**src/rtl/regfile_wr_arbiter.sv**
```systemverilog
// Round-robin arbiter sharing the register file write port between the ALU and
// load writeback paths, with a registered write stage and r15 diverted to the PC.
module regfile_wr_arbiter #(
    parameter int DATA_W = 32,
    parameter int ADDR_W = 4
) (
    input  logic              clk,
    input  logic              reset,
    input  logic              alu_valid,
    input  logic [ADDR_W-1:0] alu_addr,
    input  logic [DATA_W-1:0] alu_data,
    output logic              alu_ready,
    input  logic              mem_valid,
    input  logic [ADDR_W-1:0] mem_addr,
    input  logic [DATA_W-1:0] mem_data,
    output logic              mem_ready,
    output logic              we3,
    output logic [ADDR_W-1:0] wa3,
    output logic [DATA_W-1:0] wd3,
    output logic              pc_we,
    output logic [DATA_W-1:0] pc_wd,
    output logic [15:0]       wr_pending,
    output logic              stall
);

    // Handshake: a source's request transfers on a cycle where its valid and
    // ready are both 1; the source holds valid/addr/data until that cycle, and
    // ready is a function of the valids and last_grant only.
    typedef enum logic {
        SRC_ALU = 1'b0,
        SRC_MEM = 1'b1
    } src_e;

    localparam logic [ADDR_W-1:0] PC_ADDR = ADDR_W'(15);

    src_e              last_grant_q, last_grant_d;
    logic              we3_q, we3_d;
    logic [ADDR_W-1:0] wa3_q, wa3_d;
    logic [DATA_W-1:0] wd3_q, wd3_d;
    logic              pc_we_q, pc_we_d;
    logic [DATA_W-1:0] pc_wd_q, pc_wd_d;

    logic              accept;
    logic [ADDR_W-1:0] sel_addr;
    logic [DATA_W-1:0] sel_data;

    // Grant: a lone request always wins; on a tie the source that did not win
    // most recently goes first. Nothing is granted while reset is held.
    always_comb begin
        alu_ready = 1'b0;
        mem_ready = 1'b0;
        if (!reset) begin
            if (alu_valid && mem_valid) begin
                alu_ready = (last_grant_q == SRC_MEM);
                mem_ready = (last_grant_q == SRC_ALU);
            end else begin
                alu_ready = alu_valid;
                mem_ready = mem_valid;
            end
        end
    end

    assign accept   = alu_ready | mem_ready;
    assign sel_addr = mem_ready ? mem_addr : alu_addr;
    assign sel_data = mem_ready ? mem_data : alu_data;
    assign stall    = (alu_valid & ~alu_ready) | (mem_valid & ~mem_ready);

    always_comb begin
        last_grant_d = last_grant_q;
        we3_d        = 1'b0;
        wa3_d        = wa3_q;
        wd3_d        = wd3_q;
        pc_we_d      = 1'b0;
        pc_wd_d      = pc_wd_q;
        if (alu_ready) begin
            last_grant_d = SRC_ALU;
        end else if (mem_ready) begin
            last_grant_d = SRC_MEM;
        end
        // r15 lives in the PC, so its writes never touch the array port.
        if (accept) begin
            if (sel_addr == PC_ADDR) begin
                pc_we_d = 1'b1;
                pc_wd_d = sel_data;
            end else begin
                we3_d = 1'b1;
                wa3_d = sel_addr;
                wd3_d = sel_data;
            end
        end
    end

    always_ff @(posedge clk) begin
        if (reset) begin
            last_grant_q <= SRC_MEM;
            we3_q        <= 1'b0;
            wa3_q        <= '0;
            wd3_q        <= '0;
            pc_we_q      <= 1'b0;
            pc_wd_q      <= '0;
        end else begin
            last_grant_q <= last_grant_d;
            we3_q        <= we3_d;
            wa3_q        <= wa3_d;
            wd3_q        <= wd3_d;
            pc_we_q      <= pc_we_d;
            pc_wd_q      <= pc_wd_d;
        end
    end

    // Hazard view is built from the registered stage only, never from inputs.
    always_comb begin
        wr_pending = '0;
        for (int i = 0; i < 16; i++) begin
            if (we3_q && (wa3_q == ADDR_W'(i))) begin
                wr_pending[i] = 1'b1;
            end
        end
        if (pc_we_q) begin
            wr_pending[15] = 1'b1;
        end
    end

    assign we3   = we3_q;
    assign wa3   = wa3_q;
    assign wd3   = wd3_q;
    assign pc_we = pc_we_q;
    assign pc_wd = pc_wd_q;

endmodule

```
**config.mk**
```make
export PLATFORM = ihp-sg13g2
export DESIGN_NAME = regfile_wr_arbiter
export DESIGN_NICKNAME = d
export VERILOG_FILES = /design/src/rtl/regfile_wr_arbiter.sv
export SDC_FILE = /design/constraint.sdc
export NUM_CORES = 1
export LEC_CHECK = 0
export ABC_CLOCK_PERIOD_IN_PS = 2100
export BUFFER_PORTS_ARGS = -buffer_cell sg13g2_buf_2
export CORE_ASPECT_RATIO = 1.75
export CORE_MARGIN = 24
export CORE_UTILIZATION = 41
export CTS_BUF_LIST = sg13g2_buf_4 sg13g2_buf_8
export CTS_CLUSTER_DIAMETER = 60
export DETAILED_ROUTE_END_ITERATION = 10
export PLACE_DENSITY = 0.65
export SLEW_MARGIN = 40
export SYNTH_ARGS = -nofsm -noshare
export SYNTH_HDL_FRONTEND = slang
export SYNTH_SLANG_ARGS = --single-unit
```
**constraint.sdc**
```tcl
create_clock -name clk -period 2.1 [get_ports clk]
set_clock_uncertainty 0.05 [all_clocks]
set_input_delay 0.21 -clock clk [delete_from_list [all_inputs] [get_ports clk]]
set_output_delay 0.21 -clock clk [all_outputs]
set_load 0.02 [all_outputs]
```
==> run_results.csv <==
group,metric,value,unit
power_and_ir_drop,clkPwrFrac,0.297,
clocking,cts_buffer_depth,2,
global_route,antenna_found_initial,0,
placed_design,place.gp.congestion,0.604,
synthesis,synth_most_common_cell,"dfrbpq_1",
routing,viasPerCell,5.29,
setup_path,start_kind,"flop",
synthesis,yosys.area.top_type,"dfrbpq_1",
power_and_ir_drop,switching_share,0.183,
power_and_ir_drop,power_density,346,nW/µm²
clocking,postCtsHoldBufs,0,
power_and_ir_drop,switching_power,0.598,mW
timing,final_max_slew_viol_count,0,
setup_path,worstPathMaxFanout,8,
clocking,clock_sinks,71,
status,violations,"max-fanout violations",
power_and_ir_drop,p_total,3.26,mW
routing,firstDrtPassIters,4,
routing,drt_iter0_drc,145,
timing,hold_viol,0,
clocking,cts-root-buf,"buf_8",
global_route,grt_pass1_wl,27300,µm
setup_path,startpoint,"last_grant_q",
synthesis,synthesis.area,7100,µm²
die,rows,45,
die,chipWidth,148,µm
die,coreArea,16900,µm²
synthesis,synth_commonest_cells,"dfrbpq_1 (71), nor2b_1 (65), mux2_1 (64), o21ai_1 (38), nand3_1 (35)",
setup_path,criticalPathCategory,"flop to flop",
die,tap_cells,0,
clocking,cts.htree.levels,4,
die,start_util,0.420,
final_layout,area_growth_syn_to_layout,32.6,%
setup_path,reg2reg_setup_slack,680,ps
setup_path,endpoint,"pc_wd[16]",
setup_path,cp.required,2150,ps
final_layout,diodes,0,
timing,tightest_slew,263,ps
timing,fin_setup_tns,0,ps
setup_path,r2r-start,"last_grant_q",
setup_path,r2r_cells,6,
clocking,numCtsBuffers,17,
synthesis,syn_avg_cell_area,18.0,µm²
routing,ant_nets,0,
synthesis,synthDistinctLibCells,25,
synthesis,synth_top_area_share,0.490,
timing,timing.slew.headroom,0.895,
clocking,cts.repair.resized,0,
routing,wl,18300,µm
power_and_ir_drop,p_leak,510,nW
die,io_pins,165,
final_layout,drive_above_1_share,0.287,
placed_design,io_buffers,164,
die,die_h,222,µm
timing,fin_crit_sh,0.676,
final_layout,multi_input_area,3100,µm²
clocking,cts_setup_buffers,0,
synthesis,syn_inst,394,
die,dieArea,32800,µm²
final_layout,fin_nets,732,
global_route,grt_pass1_vias,3723,
clocking,clk_latency,220,ps
routing,dr_total_vias,3510,
routing,wl_per_cell,27.5,µm
job,maxCapViolations,0,
routing,drc,0,
status,outcome,"finished with violations",
power_and_ir_drop,peakVddDrop,2.80,mV
timing,drv_fanout,1,
setup_path,end_kind,"flop",
hold_path,hp-class,"input pin to flop",
timing,min_period,1420,ps
clocking,clk_pin_slew,30,ps
global_route,grt_usage,0.0776,
setup_path,crit_arrival,1480,ps
power_and_ir_drop,internal-power,2.66,mW
synthesis,ys_ff_latch,71,
timing,fmax,0.704,GHz
clocking,cts_tree,"done",
global_route,grt_start_max_net_pins,17,
timing,setup_violations,0,
setup_path,r2r-end,"pc_wd[16]",
global_route,overflow,0,
synthesis,synth_warnings,1,
placed_design,hpwl,15400,µm
synthesis,yosysSeqAreaShare,0.490,
power_and_ir_drop,pwr-share-seq,0.590,
final_layout,ff_latch_area,3480,µm²
synthesis,synthFlopType,"dfrbpq_1",
final_layout,fillers,992,
synthesis,synth_area_leaders,"dfrbpq_1 (49%), mux2_1 (16%), nor2b_1 (8.3%)",
power_and_ir_drop,p_comb_frac,0.113,
timing,rsz0062_at_grt,"false",
-- worst max-delay path: stages (launching register included) --
cell      delay [ps]
dfrbpq_1         220
and2_1           180
nor4_2            70
o21ai_1          200
buf_2            200
buf_2            190
mux2_1           190
-- sequential cells by signal, summed over array words and instances, names as in the netlist --
name / count
pc_we: 1
pc_wd: 32
wd3: 32
last_grant_q: 1
we3: 1
wa3: 4
-- layout make-up --
type	instances	share of cell area
tie	71	0.0547
timing repair buffer	206	0.191
inverter	13	0.00751
multi-input combinational	276	0.329
sequential	71	0.369
clock buffer	17	0.0426
clock inverter	9	0.00520
-- cell usage in the layout (no fill, tap or decap), types with 3 or more instances in the layout --
cell type,n
mux2_1,64
nor3_1,4
nand2_1,6
dfrbpq_1,71
and2_1,3
a221oi_1,4
buf_1,37
a21oi_1,34
buf_2,169
tiehi,71
buf_8,17
nor2_1,14
nor2b_1,65
o21ai_1,38
inv_1,22
nand3_1,35
-- per-layer routing --
metal   GRT usage  routed length, µm
Metal3      0.121               8310
Metal5          0                  0
Metal4          0                239
Metal2      0.198               9710
-- power by group through the flow --
stage	logic (mW)	registers, mW	clock network, mW
CTS	0.369	1.92	0.993
finish	0.369	1.92	0.970
global route	0.406	1.93	1.05
detailed placement	0.368	1.94	0
floorplan	0.208	1.96	0
global placement	0.362	1.94	0
-- worst min-delay path by stage --
stage	startpoint	end	slack, ps	cells past startpoint
global placement	last_grant_q	last_grant_q	310	2
floorplan	alu_addr[0]	wa3[0]	270	2
finish	alu_addr[1]	wa3[1]	130	3
detailed placement	wa3[2]	wa3[2]	310	2
CTS	alu_addr[1]	wa3[1]	120	3
global route	alu_addr[0]	wa3[0]	130	3
-- logic make-up (layout without fill, tap and decap cells) --
logic type / Yosys count / after routing / synth area share
simple gates: 135 / 135 / 0.171
compound gates: 77 / 77 / 0.102
flops: 71 / 71 / 0.490
mux: 64 / 64 / 0.163
buf+inv: 46 / 245 / 0.0725
other cells: 1 / 71 / 0.00102
-- metrics by stage --
stage                     setup slack, ps  utilization  instance area (µm²)  instances  hold slack [ps]
after floorplan                       985            -                 7610        464              270
after global placement                627        0.531                 8970        637              306
after detailed placement              557        0.531                 8970        637              306
after CTS                             668        0.557                 9420        663              119
after global routing                  559        0.557                 9420        663              133
final                                 679        0.557                 9420        663              132
Note: power is estimated with default switching activity, not from simulation.
